==> src/rtl/fetch_queue_pkg.sv <==
// Shared types for the fetch queue: the fetch->dispatch packet and default sizing.
package fetch_queue_pkg;

    localparam int XLEN     = 32;
    localparam int FQ_DEPTH = 8;

    typedef struct packed {
        logic            valid;
        logic [31:0]     inst;
        logic [XLEN-1:0] NPC;
        logic [XLEN-1:0] PC;
    } IF_ID_PACKET;

endpackage

==> src/rtl/fetch_queue.sv <==
// Circular instruction buffer between fetch and dispatch: up to 3 in, 3 oldest out,
// per-slot back-pressure from registered occupancy, whole-queue discard on squash.
module fetch_queue
    import fetch_queue_pkg::*;
#(
    parameter int DEPTH = FQ_DEPTH
) (
    input  logic                       clock,
    input  logic                       reset,
    input  logic                       squash,
    input  IF_ID_PACKET [2:0]          if_packet_in,
    output logic [2:0]                 fq_stall,
    output IF_ID_PACKET [2:0]          fq_packet_out,
    input  logic [1:0]                 dis_consume,
    output logic [$clog2(DEPTH+1)-1:0] fq_count
);

    localparam int PW = $clog2(DEPTH);
    localparam int CW = $clog2(DEPTH + 1);

    typedef logic [PW-1:0] ptr_t;
    typedef logic [CW-1:0] cnt_t;

    localparam logic [PW:0] DEPTH_W = (PW + 1)'(DEPTH);

    // Advance a pointer by 0..3 with explicit wrap so non-power-of-2 depths work.
    function automatic ptr_t ptr_add(input ptr_t ptr, input logic [1:0] n);
        logic [PW:0] sum;
        sum = {1'b0, ptr} + {{(PW-1){1'b0}}, n};
        if (sum >= DEPTH_W) begin
            sum = sum - DEPTH_W;
        end
        return sum[PW-1:0];
    endfunction

    IF_ID_PACKET entries_q [DEPTH];
    IF_ID_PACKET entries_d [DEPTH];
    ptr_t        head_q, head_d;
    ptr_t        tail_q, tail_d;
    cnt_t        count_q, count_d;

    cnt_t        free;
    ptr_t        wr_ptr;
    ptr_t        rd_ptr;
    logic [1:0]  n_in;
    logic [1:0]  n_avail;
    logic [1:0]  n_out;

    // Stall depends only on registered occupancy, never on this cycle's dequeue.
    always_comb begin
        free = cnt_t'(DEPTH) - count_q;
        if (free >= cnt_t'(3)) begin
            fq_stall = 3'b000;
        end else if (free == cnt_t'(2)) begin
            fq_stall = 3'b001;
        end else if (free == cnt_t'(1)) begin
            fq_stall = 3'b011;
        end else begin
            fq_stall = 3'b111;
        end
    end

    always_comb begin
        for (int unsigned k = 0; k < 3; k++) begin
            rd_ptr = ptr_add(head_q, 2'(k));
            if (!squash && (count_q > cnt_t'(k))) begin
                fq_packet_out[2'(2 - k)]       = entries_q[rd_ptr];
                fq_packet_out[2'(2 - k)].valid = 1'b1;
            end else begin
                fq_packet_out[2'(2 - k)] = '0;
            end
        end
        rd_ptr = head_q;
    end

    always_comb begin
        entries_d = entries_q;
        wr_ptr    = tail_q;
        n_in      = 2'd0;
        for (int unsigned i = 0; i < 3; i++) begin
            if (if_packet_in[2'(2 - i)].valid && !fq_stall[2'(2 - i)]) begin
                entries_d[wr_ptr] = if_packet_in[2'(2 - i)];
                wr_ptr            = ptr_add(wr_ptr, 2'd1);
                n_in              = n_in + 2'd1;
            end
        end

        n_avail = (count_q >= cnt_t'(3)) ? 2'd3 : count_q[1:0];
        n_out   = (dis_consume < n_avail) ? dis_consume : n_avail;

        head_d  = ptr_add(head_q, n_out);
        tail_d  = wr_ptr;
        count_d = count_q + cnt_t'(n_in) - cnt_t'(n_out);

        if (squash) begin
            entries_d = entries_q;
            n_out     = 2'd0;
            head_d    = '0;
            tail_d    = '0;
            count_d   = '0;
        end
    end

    assign fq_count = count_q;

    always_ff @(posedge clock) begin
        entries_q <= entries_d;
        if (reset) begin
            head_q  <= '0;
            tail_q  <= '0;
            count_q <= '0;
        end else begin
            head_q  <= head_d;
            tail_q  <= tail_d;
            count_q <= count_d;
            a_count_max: assert (count_q <= cnt_t'(DEPTH));
            a_no_underflow: assert (cnt_t'(n_out) <= count_q);
            a_consume_clamp: assert (squash || (dis_consume <= n_avail));
        end
    end

endmodule
==> config.mk <==
export PLATFORM = ihp-sg13g2
export DESIGN_NAME = fetch_queue
export DESIGN_NICKNAME = d
export VERILOG_FILES = /design/src/rtl/fetch_queue_pkg.sv /design/src/rtl/fetch_queue.sv
export SDC_FILE = /design/constraint.sdc
export NUM_CORES = 2
export LEC_CHECK = 0
export ABC_AREA = 1
export BUFFER_PORTS_ARGS = -buffer_cell sg13g2_buf_2
export CAP_MARGIN = 20
export CORE_ASPECT_RATIO = 1.75
export CORE_MARGIN = 17
export CORE_UTILIZATION = 65
export DETAILED_ROUTE_END_ITERATION = 8
export MAX_ROUTING_LAYER = Metal4
export PLACE_DENSITY = 0.85
export SLEW_MARGIN = 40
export SYNTH_ARGS = -nofsm -noshare
export SYNTH_HDL_FRONTEND = slang
export SYNTH_SLANG_ARGS = --single-unit
==> constraint.sdc <==
create_clock -name clock -period 4.4 [get_ports clock]
set_input_delay 0.88 -clock clock [delete_from_list [all_inputs] [get_ports clock]]
set_output_delay 0.88 -clock clock [all_outputs]
set_load 0.005 [all_outputs]
Word level (Yosys, flattened, before mapping)
Index checks and enable logic that the tools add are counted.
Word-level totals
  bits of input ports: 296
  word-level logic and storage cells: 139
  register bits: 786
  output and inout bits: 298
Cells by class
  mux-type cells: 42
  $add $sub $neg: 18
  reductions and logical operators: 14
  $lt $le $gt $ge: 22
  bitwise logic cells: 6
  equality and inequality tests: 2
Operators by type and width (count)
  bitwise mux 776 bit: 3
  2-to-1 mux 776 bit: 3
  binary-select mux 97 bit (select 3 bit): 3
  demux 97 bit (select 3 bit): 3
  2-to-1 mux 97 bit: 6
  2-to-1 mux 96 bit: 6
  >= comparator 4 bit (second input constant): 12
  2-to-1 mux 3 bit: 13
  inverter 3 -> 4 bit: 6
  subtractor 3 x 1 -> 3 bit (second input constant): 7
  adder 3 x 1 -> 4 bit (second input constant): 4
  less-than comparator 4 x 1 -> 1 bit (second input constant): 3
  logical AND 1 bit: 9
  >= comparator 4 x 2 -> 1 bit (second input constant): 2
  > comparator 4 x 1 -> 1 bit (second input constant): 2
  2-to-1 mux 2 bit: 4
  adder 2 x 1 -> 2 bit (second input constant): 2
  adder 3 x 2 -> 4 bit: 1
  adder 3 x 2 -> 4 bit (second input constant): 1
  adder 4 x 2 -> 4 bit: 1
  equality test 4 x 1 -> 1 bit (second input constant): 1
  equality test 4 x 2 -> 1 bit (second input constant): 1
  >= comparator 3 x 4 -> 1 bit (second input constant): 1
  > comparator 4 x 2 -> 1 bit (second input constant): 1
  6 further kinds: 9

Logic depth before layout (Yosys ltp)
  word-level depth: 19
  gate-level depth with buffers: 22
  gate-level depth less buffers: 17

Worst setup path after synthesis
OpenSTA, ideal clock, no wires.
  path kind: input -> output
  start point: input squash
  end point: output fq_packet_out[250] in the netlist's numbering
  stages on the path: 7
  setup slack: 1850 ps
  arrival: 1670 ps
  cell sequence: buf_1 a21oi_1 inv_1 buf_1 buf_1 buf_1 a21oi_1
RTL lines
  start: declaration: RTL line fetch_queue.sv:10  | input logic squash,
  end: declaration: RTL line fetch_queue.sv:13  | output IF_ID_PACKET [2:0] fq_packet_out,

==> impl_metrics.toml <==
[floorplanning]
initial_utilization = 0.6550
ioPinCount = 594
core_area_um2 = 156000
die_width_um = 333.7
area_of_the_die_um2 = 186400
die_h_um = 558.5
tap_cells = 0
row_count = 138

[worst_setup_path]
crit_path_start_kind = "flip-flop"
crit_required_ps = 3520
arrival_ps = 2830
endpoint_kind = "output port"
worst-setup-path-type = "reg -> out"
cp_max_fo = 8

[synthesis]
seq_area_frac_synth = 0.3732
synthesis.area_per_instance_um2 = 13.67
postSynthCellCount = 7472
ys.warnings.count = 1
ys_seq_elements = 778
netlist_area_um2 = 102200
top_flip_flop_cell_by_instance_count_after_synthesis = "sg13g2_dfrbpq_1"
synth.lib_cells_used.distinct = 29

[global_routing]
grt_pass1_wl_um = 486100
grtUsageTotal = 0.3104
pin_count_of_the_biggest_net_entering_global_routing = 17
number_of_global_route_vias_before_repair = 61030
gr-total-overflow = 0
grt_antenna_before_repair = 0

[cts]
cts_hold_buffers = 0
tritoncts = "done"
clkSlewWorstSetupHoldPaths_ps = 30
cts_inserted_buffers = 115
clk_root_buffer_cell = "sg13g2_buf_16"
clock_sink_count = 778
h-tree-depth = 4
buffer_levels_on_the_longest_clock_path = 3
worstSkewPairLatency_ps = 380
postCtsSetupRepairBufs = 0
post_cts_resize_count = 0

[layout]
post_route_cells_drive_above_1_share = 0.08784
number_of_fill_cells_in_the_layout = 7190
antenna_cells = 0
syn2layout_area_growth_pct = 15.27
fin_nets = 9368
layoutNonFillerInstCount = 9085

[sta]
final_worst_path_period_need_ps = 3711
fanout_violations = 1
timing.final.ws_setup_ps = 688.9
setup_viol = 0
hold_ws_ps = 317.2
slew_headroom = 0.6078
timing.final.crit_share = 0.8434
tns_ps = 0
hold_violations = 0
rsz0062_at_grt = "false"
finalClockSkew_ps = 19.81
worstMarginPinSlew_ps = 983.3
max_freq_ghz = 0.2695
maxSlewViolCount = 0

[routing]
wire_per_inst_um = 36.96
ant_nets = 0
vias_per_cell = 7.457
dr_total_vias = 67740
finalWirelength_um = 335800
drtPass1Iterations = 6
initialDrtViolationCount = 9081
drt_drc_violations_left = 0

[placement]
dp_worst_setup_slack_ps = 760.1
number_of_cells_in_the_design_after_placement = 8955
dp_hpwl_um = 263800
port-buffer-count = 593
place_congestion = 0.7977

[power]
combinationalPowerShare = 0.316
power_frac_seq = 0.459
p_int_mw = 19.91
power_density_nw_per_um2 = 249.1
leakage_nw = 3060
power.switching_mw = 9.427
sw_frac_of_total = 0.3213
vdd_ir_drop_max_mv = 17.77
share_clk_of_total_power = 0.225

[run]
max_cap_violations = 0

[hold_path]
min_path_type = "reg -> reg"

[status]
run_status = "finished with violations"
failed_checks = "fanout limit"
## cell usage after synthesis (6+ instances only)
cell type,count,share of area
sg13g2_o21ai_1,1540,0.14
sg13g2_buf_8,89,0.021
sg13g2_a21oi_2,7,0.00099
sg13g2_nor3_1,11,0.00098
sg13g2_buf_1,666,0.047
sg13g2_nand2b_1,7,0.00062
sg13g2_mux2_1,384,0.068
sg13g2_xnor2_1,6,0.00085
sg13g2_inv_1,604,0.032
sg13g2_and2_1,68,0.0060
sg13g2_nand3_1,145,0.013
sg13g2_dfrbpq_1,778,0.37
sg13g2_a21oi_1,264,0.023
sg13g2_a21o_1,192,0.024
sg13g2_buf_4,71,0.010
sg13g2_buf_2,92,0.0082
sg13g2_nand4_1,58,0.0062
sg13g2_nand2_2,6,0.00064
sg13g2_nand2_1,722,0.051
sg13g2_and3_1,98,0.012
sg13g2_a22oi_1,1222,0.13
sg13g2_nor2_1,424,0.030
## worst paths after layout
path              slack, ps  depth (start not counted)      startpoint            endpoint
setup reg to reg       1230                         13     fq_count[1]      entries_q[427]
hold reg to reg         320                          2  entries_q[368]      entries_q[368]
hold / removal          320                          2  entries_q[368]      entries_q[368]
setup / recovery        690                         13       head_q[1]  fq_packet_out[142]
## sequential cells by signal (all words and copies together), names as in the netlist
name / cells
head_q: 3
entries_q: 768
tail_q: 3
fq_count: 4
## worst max-delay path: stages, from the launching register on
cell             delay (ps)
sg13g2_dfrbpq_1         190
sg13g2_buf_1            170
sg13g2_nand2_1           80
sg13g2_inv_1            190
sg13g2_buf_1            280
sg13g2_buf_1            210
sg13g2_buf_1            200
sg13g2_buf_1            230
sg13g2_buf_1            180
sg13g2_buf_1            220
sg13g2_a22oi_1          150
sg13g2_nand4_1          100
sg13g2_and3_1           160
sg13g2_buf_2             90
## routing by layer
layer | vias to the layer above | track usage | wire length, µm
Metal2 | 30620 | 0.5457 | 134500
Metal1 | 29540 | - | -
Metal3 | 7583 | 0.3402 | 143600
Metal5 | - | - | 0
Metal4 | 0 | 0.03777 | 57700
## cell families (layout without fill, tap and decap cells)
group	after synthesis	after routing	synth area share
AOI/OAI and AO/OA	3225	3225	0.3149
muxes	384	384	0.06822
other	1	778	0.00007106
xor gates and xnor gates	8	8	0.001137
buffers and inverters	1528	2364	0.1206
and+or+nand+nor	1548	1548	0.1219
DFF	778	778	0.3732
## power by group through the flow
stage	clock [mW]	sequential [mW]	combinational, mW
global placement	0	13.4	8.57
detailed placement	0	13.5	8.81
global route	6.80	13.6	9.90
floorplan	0	13.1	6.13
CTS	6.52	13.4	8.90
finish	6.61	13.5	9.26
## area by class of cell
type                       count  area (µm²)  area share
clock buffer                 130        5897     0.05006
inverter                     605        3295     0.02797
multi-input combinational   5165       51740      0.4393
sequential                   778       38110      0.3236
tie                          778        5646     0.04794
timing repair buffer        1629       13100      0.1112
## per-stage QoR
step / area, µm² / util / power [mW]
global placement: 111900 / 0.7173 / 22.01
CTS: 117800 / 0.7551 / 28.85
floorplan: 107800 / - / 19.24
global route: 117800 / 0.7551 / 30.28
detailed placement: 111900 / 0.7173 / 22.30
finish: 117800 / 0.7551 / 29.34
## cell usage in the layout, fill, tap and decap left out, types with 11 or more instances in the layout
| cell | n |
|---|---|
| sg13g2_buf_2 | 641 |
| sg13g2_dfrbpq_1 | 778 |
| sg13g2_a21o_1 | 192 |
| sg13g2_and2_1 | 68 |
| sg13g2_mux2_1 | 384 |
| sg13g2_buf_16 | 130 |
| sg13g2_inv_1 | 604 |
| sg13g2_o21ai_1 | 1540 |
| sg13g2_buf_1 | 979 |
| sg13g2_nand2_1 | 722 |
| sg13g2_nand3_1 | 145 |
| sg13g2_a21oi_1 | 264 |
| sg13g2_tiehi | 778 |
| sg13g2_nand4_1 | 58 |
| sg13g2_nor3_1 | 11 |
| sg13g2_a22oi_1 | 1222 |
| sg13g2_and3_1 | 98 |
| sg13g2_nor2_1 | 424 |
(Power assumes the default switching activity.)
